## src/rtl/lfsr.sv

```systemverilog
// Runtime-configurable Fibonacci LFSR, one sequence bit per clock (x1/x2 generators of the NR Gold sequence).
// Optional build macro LFSR_STATE_OUT_EN exposes the shift register on state_o.
module lfsr #(
  parameter int               N               = 31,
  parameter logic [N-1:0]     TAPS            = 'h11,
  parameter logic [N-1:0]     START_VALUE     = 1,
  parameter bit               VARIABLE_CONFIG = 1'b0
) (
  input  logic          clk_i,
  input  logic          reset_ni,
  input  logic          load_config_i,
  input  logic [N-1:0]  taps_i,
  input  logic [N-1:0]  start_value_i,
`ifdef LFSR_STATE_OUT_EN
  output logic [N-1:0]  state_o,
`endif
  output logic          data_o,
  output logic          valid_o
);

  logic [N-1:0] r_state;
  logic [N-1:0] r_taps;
  logic         r_data;
  logic         r_valid;

  logic [N-1:0] w_load_state;
  logic [N-1:0] w_load_taps;
  logic         w_fb;

  // With VARIABLE_CONFIG=0 a load simply restores the elaboration-time defaults.
  assign w_load_state = VARIABLE_CONFIG ? start_value_i : START_VALUE;
  assign w_load_taps  = VARIABLE_CONFIG ? taps_i        : TAPS;
  assign w_fb         = ^(r_state & r_taps);

  always_ff @(posedge clk_i or negedge reset_ni) begin
    if (!reset_ni) begin
      r_state <= START_VALUE;
      r_taps  <= TAPS;
      r_data  <= 1'b0;
      r_valid <= 1'b0;
    end else if (load_config_i) begin
      r_state <= w_load_state;
      r_taps  <= w_load_taps;
      r_data  <= 1'b0;
      r_valid <= 1'b0;
    end else begin
      r_data  <= r_state[0];
      r_valid <= 1'b1;
      r_state <= {w_fb, r_state[N-1:1]};
    end
  end

  assign data_o  = r_data;
  assign valid_o = r_valid;
`ifdef LFSR_STATE_OUT_EN
  assign state_o = r_state;
`endif

endmodule

```

## config.mk

```make
export PLATFORM = asap7
export DESIGN_NAME = lfsr
export DESIGN_NICKNAME = d
export VERILOG_FILES = /design/src/rtl/lfsr.sv
export SDC_FILE = /design/constraint.sdc
export NUM_CORES = 1
export LEC_CHECK = 0
export ABC_AREA = 1
export BUFFER_PORTS_ARGS = -buffer_cell BUFx2_ASAP7_75t_R
export CAP_MARGIN = 20
export CORE_MARGIN = 1.2
export CORE_UTILIZATION = 25
export CORNER = WC
export CTS_CLUSTER_DIAMETER = 40
export DETAILED_ROUTE_END_ITERATION = 7
export PLACE_DENSITY = 0.53
export SYNTH_ARGS = -nofsm -noshare
export SYNTH_HDL_FRONTEND = slang
export SYNTH_SLANG_ARGS = --single-unit
```

## constraint.sdc

```tcl
# times in ps, capacitances in fF
create_clock -name clk_i -period 565 [get_ports clk_i]
set_input_delay 28.25 -clock clk_i [delete_from_list [all_inputs] [get_ports clk_i]]
set_output_delay 28.25 -clock clk_i [all_outputs]
set_load 1 [all_outputs]
```

==> Yosys cells after proc, flatten, opt, wreduce, memory -nomap -nowiden <==
Cells that the tools add are included.
W data, S select, Z words.
{ "word_totals": {"inputBits": 65, "ff_bits": 33} }
{ "op_classes": {"reduce_logical": 1, "mux": 3} }
{ "op_table": {"columns": ["op", "count"], "rows": [
  ["$mux W31", 1],
  ["$reduce_xor A31 Y1", 1],
  ["$mux W1", 2]
]} }

==> Logic depth before layout (Yosys ltp) <==
Gate-level depths: netlist of run 1.
{ "depth": {"word_depth": 2, "mapped_depth": 3, "ltp_nobuf": 2} }

==> Least setup slack after synthesis of run 1 <==
Ideal clock, no wire load.
{ "synth_path": {"path_kind": "register -> register", "startpoint": "register r_state[0]", "endpoint": "register r_state[30]", "stages_incl_launch_ff": 3, "n_path_buf": 0, "arrival_time_ps": 170.0, "setup_ps": 33.8, "t_required_ps": 531.2, "path_slack_ps": 361.1, "cell_sequence": "DFFASRHQNx1 > OR2x2 > AND2x2"} }
{ "synth_between": {"elab_chain_len": 2} }
{ "synth_rtl": {"columns": ["item", "line", "source"], "rows": [
  ["start, declared", "21", "logic [N-1:0] r_state;"],
  ["start signal, assigned", "42", "r_state <= w_load_state;"],
  ["start signal, assigned", "49", "r_state <= {w_fb, r_state[N-1:1]};"],
  ["$reduce_xor A31 Y1", "33", "assign w_fb = ^(r_state & r_taps);"],
  ["$mux W31", "41", "end else if (load_config_i) begin"]
]} }
No other way between the ends.

==> Worst setup path in the final report of run 1 <==
{ "layout_path": {"startpoint": "register r_data (netlist: data_o)", "endpoint": "output port data_o"} }
{ "layout_rtl": {"columns": ["item", "line", "source"], "rows": [
  ["start, declared", "23", "logic r_data;"],
  ["start signal, assigned", "47", "r_data <= r_state[0];"],
  ["end, declared", "17", "output logic data_o,"]
]} }
No word-level cell between the ends.

==> results of run 1 <==
[worst max-delay path, cell delays in order, from the launching register on]
cell,delay [ps]
DFFASRHQNx1,93
INVx1,17
BUFx2,29
[how the worst max path moves through the flow]
stage,from,to,cells past startpoint
after floorplan,r_state[0],r_state[30],2
after global placement,load_config_i,r_state[22],3
after detailed placement,load_config_i,r_state[10],3
after CTS,data_o,data_o,2
after global routing,valid_o,valid_o,2
final,data_o,data_o,2
[report_power, final]
part | switching, mW | total, mW | leakage (nW) | internal (mW)
Sequential | 0.000399 | 0.0315 | 61.5 | 0.0311
Clock | 0.0161 | 0.0271 | 7.54 | 0.0110
Combinational | 0.00473 | 0.00571 | 90.9 | 0.000888
Total | 0.0212 | 0.0644 | 160 | 0.0430
[cell usage after synthesis]
cell type,n,area share
INVx1,2,0.0047
BUFx12f,4,0.057
TIEHIx1,1,0.0024
AND2x2,1,0.0047
INVx3,1,0.0039
DFFASRHQNx1,33,0.68
NAND2x1,1,0.0047
OR2x2,1,0.0047
AOI21x1,1,0.0063
NOR2x2,30,0.24
[flip-flops by register name, indices dropped and copies added, names as in the netlist]
signal	count
r_state	31
valid_o	1
data_o	1
[logic make-up after synthesis]
family | after synthesis
compound gates | 1
simple gates | 33
flops | 33
buf+inv | 7
other cells | 1
[metal layers]
metal  vias to the layer above  GRT usage
M7                           -          0
M6                           0          0
M5                           0     0.0106
M4                           9     0.0135
M3                          22     0.0399
M2                         435     0.0461
M1                         266          -
[stage by stage]
| step | setup slack (ps) | cells |
|---|---|---|
| floorplan | 361 | 107 |
| global placement | 257 | 170 |
| detailed placement | 254 | 170 |
| CTS | 322 | 179 |
| global route | 314 | 179 |
| finish | 325 | 179 |
[cell type report]
cell class	count	area (um2)
well taps	62	1.81
flip-flops and latches	33	12.5
repair buffers	6	0.452
fillers	301	49.7
clock buffers	8	0.583
inverters	3	0.160
multi-input cells	34	4.75
tie cells	33	1.44
==> flow_metrics.env, run 1 <==
export IMPL_die_height_um=11.0
export IMPL_drtPass1Iterations=2
export IMPL_rsz0062_at_grt="false"
export IMPL_wl_m4_um=11
export IMPL_path_clk_slew_ps=42
export IMPL_cts_tree="done"
export IMPL_tightestPinTransition_ps=246
export IMPL_postRouteAntennaNets=0
export IMPL_clock_path_buffers=2
export IMPL_maxSlewHeadroom=0.232
export IMPL_htreeDepth=2
export IMPL_drive_above_1_share=0.402
export IMPL_power_leakage_nw=160
export IMPL_drv_cap=0
export IMPL_finalHoldViolations=0
export IMPL_drt_total_wl_um=185
export IMPL_drc=0
export IMPL_rrSetupSlack_ps=343
export IMPL_finalMaxSlewViolations=0
export IMPL_report_power_total_uw=64.4
export IMPL_synthSimpleGateAreaFrac=0.250
export IMPL_ys_seq_area_frac=0.676
export IMPL_reg2reg_to="r_state[30]"
export IMPL_crit_path_start_kind="register"
export IMPL_worstReg2RegStart="r_state[4]"
export IMPL_final_cell_mix="DFFASRHQNx1, TIEHIx1, NOR2x2, BUFx2, INVx1"
export IMPL_port_buffers=4
export IMPL_grt_pass1_wl_um=337
export IMPL_dieArea_um2=121
export IMPL_ios=67
export IMPL_grt_overflow_total=0
export IMPL_routed_via_density=4.09
export IMPL_drt_iter0_markers=34
export IMPL_cts_sinks=33
export IMPL_fin_tns_setup_ps=0
export IMPL_synth_cells=75
export IMPL_status="complete, no violations"
export IMPL_grtUsageTotal=0.0222
export IMPL_area_growth_pct=17.2
export IMPL_crit_required_ps=537
export IMPL_synth_warning_count=1
export IMPL_synth_compound_area_frac=0.00630
export IMPL_synth_comb_area_leader="simple AND/OR/NAND/NOR gates"
export IMPL_wl_m3_um=96
export IMPL_worstPathArrival_ps=211
export IMPL_crit_path_end_kind="output pin"
export IMPL_hold_class="primary input to async pin"
export IMPL_dpl_cell_area_um2=21.1
export IMPL_holdWs_ps=11.0
export IMPL_root_buffer="BUFx2"
export IMPL_diodes=0
export IMPL_wl_m2_um=70
export IMPL_final_area_um2=21.7
export IMPL_final_period_utilization=0.424
export IMPL_skew_ps=6.28
export IMPL_cts_resized=0
export IMPL_min_period_ps=240
export IMPL_post_route_util=0.304
export IMPL_worstSetupPathType="register to output pin"
export IMPL_pwr_density_cell_nw_per_um2=2960
export IMPL_ir_drop_v=0.000882
export IMPL_synth_xor_area_frac=0
export IMPL_syn_area_um2=18.5
export IMPL_clock_latency_ps=74
export IMPL_finalSetupViolCount=0
export IMPL_core_area_um2=71.4
export IMPL_top_layer="M5"
export IMPL_initial_core_util=0.259
export IMPL_gp_congestion=0.467
export IMPL_ys_seq_elements=33
export IMPL_die_w_um=11.0
export IMPL_routed_via_count=732
export IMPL_postCtsSetupBuffers=0
export IMPL_dpl_hpwl_um=129
export IMPL_max_freq_mhz=4170
export IMPL_cp_max_fo=1
export IMPL_rows=31
export IMPL_syn_area_per_cell_um2=0.247
export IMPL_grt_pass1_vias=729
export IMPL_grt_max_degree=34
export IMPL_ff2ff_path_depth=2
export IMPL_synthAdderAreaFrac=0
export IMPL_wl_per_cell_um=1.03
export IMPL_cts_buffers_inserted=5
export IMPL_synth_distinct_cells=10
export IMPL_cts_hold_buf=1
export IMPL_nNetsFinal=181
Note: power is estimated with default switching activity, not from simulation.
==> run 2: changes to the inputs <==
- ABC_AREA: 1 -> 0
- PLACE_DENSITY: 0.53 -> 0.56
- clock period: 565 -> 210 ps (I/O delays scaled with it)
==> run 2 against run 1 <==
Compared with the run above:
- the run now ends with setup timing unresolved
- clock-buffer cell count shrank 1
- sequential share of layout area is 2.4 points higher
- utilization grew 2.9 points
- via count increased by 3.8%
- wire length is 3.2% higher
- combinational power rose to 2.8 times the previous value
- synthesized cell count decreased by 2.7%
- sequential power grew to 2.7 times the previous value
- non-clock buffer count rose by 10
- worst hold slack hardly changed
- register-to-register slack worse by 350 ps
- critical path type unchanged
- highest routed layer unchanged
==> flow_metrics.env, run 2 <==
export IMPL_path_clk_slew_ps=43
export IMPL_die_w_um=10.4
export IMPL_ff2ff_path_depth=2
export IMPL_final_area_um2=20.8
export IMPL_drt_iter0_markers=8
export IMPL_min_period_ps=220
export IMPL_clock_path_buffers=2
export IMPL_rrSetupSlack_ps=-6
export IMPL_cp_max_fo=1
export IMPL_syn_area_per_cell_um2=0.221
export IMPL_final_period_utilization=1.05
export IMPL_regMostFlops="r_state"
export IMPL_maxSlewHeadroom=0.713
export IMPL_synth_commonest_cells="DFFASRHQNx1, NOR2x1, BUFx6f"
export IMPL_grt_max_degree=15
export IMPL_hold_class="primary input to register"
export IMPL_drt_total_wl_um=191
export IMPL_worstReg2RegStart="r_state[4]"
export IMPL_worstPathArrival_ps=209
export IMPL_cts_tree="done"
export IMPL_wl_m2_um=83
export IMPL_drv_cap=0
export IMPL_dominantRegCellSynth="DFFASRHQNx1"
export IMPL_grt_pass1_vias=737
export IMPL_cts_sinks=33
export IMPL_power_leakage_nw=140
export IMPL_whs_path_depth=4
export IMPL_setup_ws_ps=-9.97
export IMPL_crit_required_ps=200
export IMPL_violations="setup timing"
export IMPL_cts_buffers_inserted=5
export IMPL_routed_via_density=4.15
export IMPL_synth_async_reset_ratio=1.00
export IMPL_nNetsFinal=190
export IMPL_wl_m3_um=92
export IMPL_status="complete, but fails checks"
export IMPL_port_buffers=4
export IMPL_grt_pass1_wl_um=341
export IMPL_finalMaxSlewViolations=0
export IMPL_area_growth_pct=29.1
export IMPL_synth_most_common_cell="DFFASRHQNx1"
export IMPL_clock_latency_ps=72
export IMPL_reg2reg_to="r_state[30]"
export IMPL_grtUsageTotal=0.0245
export IMPL_synth_cells=73
export IMPL_dpl_hpwl_um=127
export IMPL_pwr_density_cell_nw_per_um2=8480
export IMPL_synth_top_cell_by_area="DFFASRHQNx1"
export IMPL_ys_seq_elements=33
export IMPL_die_height_um=10.4
export IMPL_synth_area_leaders="DFFASRHQNx1, NOR2x1, BUFx6f, XOR2x2, AND2x4"
export IMPL_synth_warning_count=1
export IMPL_postRouteAntennaNets=0
export IMPL_finalHoldViolations=0
export IMPL_rsz0062_at_grt="true"
export IMPL_wl_m4_um=10
export IMPL_synth_distinct_cells=9
export IMPL_finalSetupViolCount=3
export IMPL_diodes=0
export IMPL_initial_core_util=0.258
export IMPL_syn_area_um2=16.2
export IMPL_drtPass1Iterations=2
export IMPL_dpl_cell_area_um2=19.7
export IMPL_grt_overflow_total=0
export IMPL_ir_drop_v=0.00158
export IMPL_rows=29
export IMPL_largest_register_ffs=31
export IMPL_htreeDepth=2
export IMPL_top_layer="M5"
export IMPL_drc=0
export IMPL_final_cell_mix="DFFASRHQNx1, TIEHIx1, NOR2x1, BUFx2"
export IMPL_wl_per_cell_um=1.04
export IMPL_synth_top_area_share=0.774
export IMPL_max_freq_mhz=4550
export IMPL_crit_path_end_kind="output pin"
export IMPL_crit_path_start_kind="register"
export IMPL_ys_seq_area_frac=0.774
export IMPL_dieArea_um2=109
export IMPL_drive_above_1_share=0.208
export IMPL_hold_end="r_state[23]"
export IMPL_post_place_ws_ps=-5.01
export IMPL_ios=67
export IMPL_skew_ps=6.09
export IMPL_worstSetupPathType="register to output pin"
export IMPL_routed_via_count=760
export IMPL_min_from="load_config_i"
export IMPL_root_buffer="BUFx2"
export IMPL_core_area_um2=62.6
export IMPL_gp_congestion=0.470
export IMPL_tightestPinTransition_ps=91.8
==> run 2: kinds of logic after synthesis <==
kind of cell,share of synthesized area
XOR/XNOR,0.00993
buffers and inverters,0.0361
flip-flops,0.774
other,0.00271
AND/OR/NAND/NOR,0.177
==> run 2: cell type report <==
type / instances / area [um2]
clock buffers: 7 / 0.612
fillers: 285 / 41.7
multi-input cells: 33 / 3.02
flip-flops and latches: 33 / 12.5
tie cells: 33 / 1.44
well taps: 58 / 1.69
repair buffers: 16 / 1.43
inverters: 3 / 0.146
==> run 2: worst max-delay path by stage <==
stage	startpoint	end	slack, ps	cells after the start
finish	valid_o	valid_o	-10	2
detailed placement	r_state[0]	r_state[30]	-5	2
global placement	r_state[0]	r_state[30]	-4	2
CTS	valid_o	valid_o	-14	2
floorplan	r_state[4]	r_state[30]	-1	2
global route	valid_o	valid_o	-22	2
==> run 2: critical path, stage by stage, from the launching register on <==
cell and delay [ps]:
DFFASRHQNx1 92, INVx1 18, BUFx3 26
==> run 2: where the power goes <==
| group | internal, mW | switching (mW) | total [mW] |
|---|---|---|---|
| combinational | 0.00506 | 0.0110 | 0.0161 |
| sequential | 0.0836 | 0.000582 | 0.0843 |
| clock | 0.0350 | 0.0415 | 0.0765 |
==> run 2: stage by stage <==
| step | TNS [ps] | total power, mW | util | instances | hold slack, ps |
|---|---|---|---|---|---|
| 2_1_floorplan | -1.05 | 0.0963 | - | 105 | -32.3 |
| 3_3_place_gp | -3.59 | 0.101 | 0.315 | 169 | 28.8 |
| 3_5_place_dp | -5.01 | 0.101 | 0.315 | 169 | 31.6 |
| 4_1_cts | -35.6 | 0.179 | 0.333 | 183 | 9.53 |
| 5_1_grt | -53.8 | 0.185 | 0.333 | 183 | 9.67 |
| 6_report | -25.8 | 0.177 | 0.333 | 183 | 11.1 |
==> run 2: what timing repair did <==
action / 4_1_cts / 5_1_grt
hold buffers: 6 / 0
setup buffers: 1 / 1
endpoints found under the setup margin: 3 / 4
resized for setup: 4 / 0
endpoints found under the hold margin: 21 / 0
pin swaps: 0 / 1
==> run 2: per-layer routing <==
metal / up-vias / track usage
M2: 447 / 0.0551
M7: - / 0
M3: 23 / 0.0432
M5: 0 / 0.0103
M4: 9 / 0.0125
M6: 0 / 0
M1: 281 / -
==> run 3: changes to the inputs <==
- BUFFER_PORTS_ARGS: -buffer_cell BUFx2_ASAP7_75t_R -> -buffer_cell BUFx3_ASAP7_75t_R
==> run 3 against run 2 <==
Compared with the run above:
- worst hold slack better by 5.8 ps
- combinational power is essentially flat
- fmax decreased by 0.96%
- register-to-register slack got worse by 5 ps
- power up 16%
- highest routed layer unchanged
- design area is 1.4% higher
- the run still ends with setup timing unresolved
- critical path depth did not move
- clock-buffer cell count is 1 higher
- largest power group is now clock
- clock skew up 0.86 ps
- via count up 1.1%
- first-iteration DRC count unchanged
==> flow_metrics.env, run 3 (synthesis gave the netlist of run 2 again) <==
export IMPL_final_period_utilization=1.06
export IMPL_dpl_cell_area_um2=19.7
export IMPL_die_w_um=10.4
export IMPL_worstPathArrival_ps=212
export IMPL_clock_path_buffers=2
export IMPL_port_buffers=4
export IMPL_initial_core_util=0.258
export IMPL_hold_class="primary input to async pin"
export IMPL_diodes=0
export IMPL_pwr_density_cell_nw_per_um2=9710
export IMPL_grt_pass1_vias=745
export IMPL_crit_required_ps=200
export IMPL_fin_cells=184
export IMPL_path_clk_slew_ps=47
export IMPL_maxSlewHeadroom=0.610
export IMPL_htreeDepth=2
export IMPL_dieArea_um2=109
export IMPL_multi_input_area_um2=3.02
export IMPL_drt_iter0_markers=8
export IMPL_cts_buffers_inserted=5
export IMPL_postCtsSetupBuffers=0
export IMPL_drv_cap=0
export IMPL_use_m2=0.0558
export IMPL_gp_congestion=0.469
export IMPL_finalMaxSlewViolations=0
export IMPL_crit_path_end_kind="output pin"
export IMPL_clock_latency_ps=74
export IMPL_post_place_ws_ps=-2.85
export IMPL_grt_pass1_wl_um=353
export IMPL_drt_total_wl_um=192
export IMPL_core_area_um2=62.6
export IMPL_regMostFlops="r_state"
export IMPL_cts_sinks=33
export IMPL_wl_per_cell_um=1.04
export IMPL_rows=29
export IMPL_setup_ws_ps=-12.1
export IMPL_routed_via_density=4.17
export IMPL_ios=67
export IMPL_routed_via_count=768
export IMPL_root_buffer="BUFx2"
export IMPL_area_growth_pct=30.9
export IMPL_drive_above_1_share=0.214
export IMPL_seq_area_um2=12.5
export IMPL_path_cells="INVx1, BUFx3"
export IMPL_worstSetupPathType="register to output pin"
export IMPL_tightestPinTransition_ps=125
export IMPL_dpl_hpwl_um=126
export IMPL_drc=0
export IMPL_nNetsFinal=190
export IMPL_cp_slowest_cell="DFFASRHQNx1"
export IMPL_finalHoldViolations=0
export IMPL_grt_busiest_layer="M2"
export IMPL_final_area_um2=21.1
export IMPL_fillers=268
export IMPL_final_cell_mix="DFFASRHQNx1, TIEHIx1, NOR2x1, BUFx2, BUFx3"
export IMPL_largest_register_ffs=31
export IMPL_violations="setup timing"
export IMPL_max_stage_delay_ps=93
export IMPL_use_m3=0.0458
export IMPL_grt_overflow_total=0
export IMPL_finalSetupViolCount=3
export IMPL_grt_max_degree=20
export IMPL_min_period_ps=222
export IMPL_fin_tns_setup_ps=-34.9
export IMPL_status="complete, but fails checks"
export IMPL_holdWs_ps=16.8
export IMPL_grtUsageTotal=0.0259
export IMPL_drtPass1Iterations=2
export IMPL_postRouteAntennaNets=0
export IMPL_cts_tree="done"
export IMPL_numPlacedInstances=169
export IMPL_die_height_um=10.4
export IMPL_grt_use_m4=0.0169
export IMPL_skew_ps=6.95
export IMPL_power_leakage_nw=146
export IMPL_cp_max_fo=1
export IMPL_max_freq_mhz=4500
export IMPL_crit_path_start_kind="register"
export IMPL_ir_drop_v=0.00253
export IMPL_rsz0062_at_grt="true"
[run 3: cell types whose count changed in the layout (fill, tap and decap cells not counted)]
| cell | before | now |
|---|---|---|
| BUFx6f | 3 | 2 |
| BUFx5 | 0 | 1 |
| BUFx3 | 3 | 4 |
| BUFx8 | 1 | 2 |
| BUFx10 | 0 | 1 |
| BUFx2 | 16 | 14 |
[run 3: area by class of cell]
cell class | count | share of cell area
Multi-Input combinational cell | 33 | 0.143
Sequential cell | 33 | 0.592
Inverter | 3 | 0.00690
Tap cell | 58 | 0.0800
Timing Repair Buffer | 16 | 0.0669
Tie cell | 33 | 0.0683
Clock buffer | 8 | 0.0434
[run 3: worst paths after layout]
kind / from / to / slack (ps) / depth (start not counted)
max: valid_o / valid_o / -12 / 2
min: reset_ni / r_state[25] / 17 / 5
max reg2reg: r_state[4] / r_state[30] / -11 / 2
min reg2reg: r_state[13] / r_state[12] / 65 / 1
max in group asynchronous: reset_ni / r_state[0] / 102 / 5
min in group clk_i: load_config_i / r_state[7] / 24 / 5
[run 3: per-layer routing]
metal  vias to the layer above  wire, um
M1                         282         -
M2                         450        76
M3                          28        95
M4                           8        16
M5                           0         5
M6                           0         0
M7                           -         0
[run 3: what timing repair did]
action / CTS / global route
setup endpoints to repair: 3 / 3
hold endpoints to repair: 32 / 0
hold buffers: 7 / 0
resized for setup: 0 / 0
pin swaps: 1 / 0
[run 3: critical path: cells and delay by family, from the launching register on]
kind | cells | cell delay (ps)
DFF | 1 | 93
buffers and inverters | 2 | 44
[run 3: stage by stage]
step | utilization | power, mW
after detailed placement | 0.315 | 0.101
after global placement | 0.315 | 0.101
after floorplan | - | 0.0963
after CTS | 0.338 | 0.208
after global routing | 0.338 | 0.214
final | 0.338 | 0.205
[run 3: power breakdown]
group | internal [mW] | total (mW) | switching [mW]
logic | 0.00515 | 0.0161 | 0.0109
clock network | 0.0595 | 0.105 | 0.0456
registers | 0.0835 | 0.0842 | 0.000573
total | 0.148 | 0.205 | 0.0571
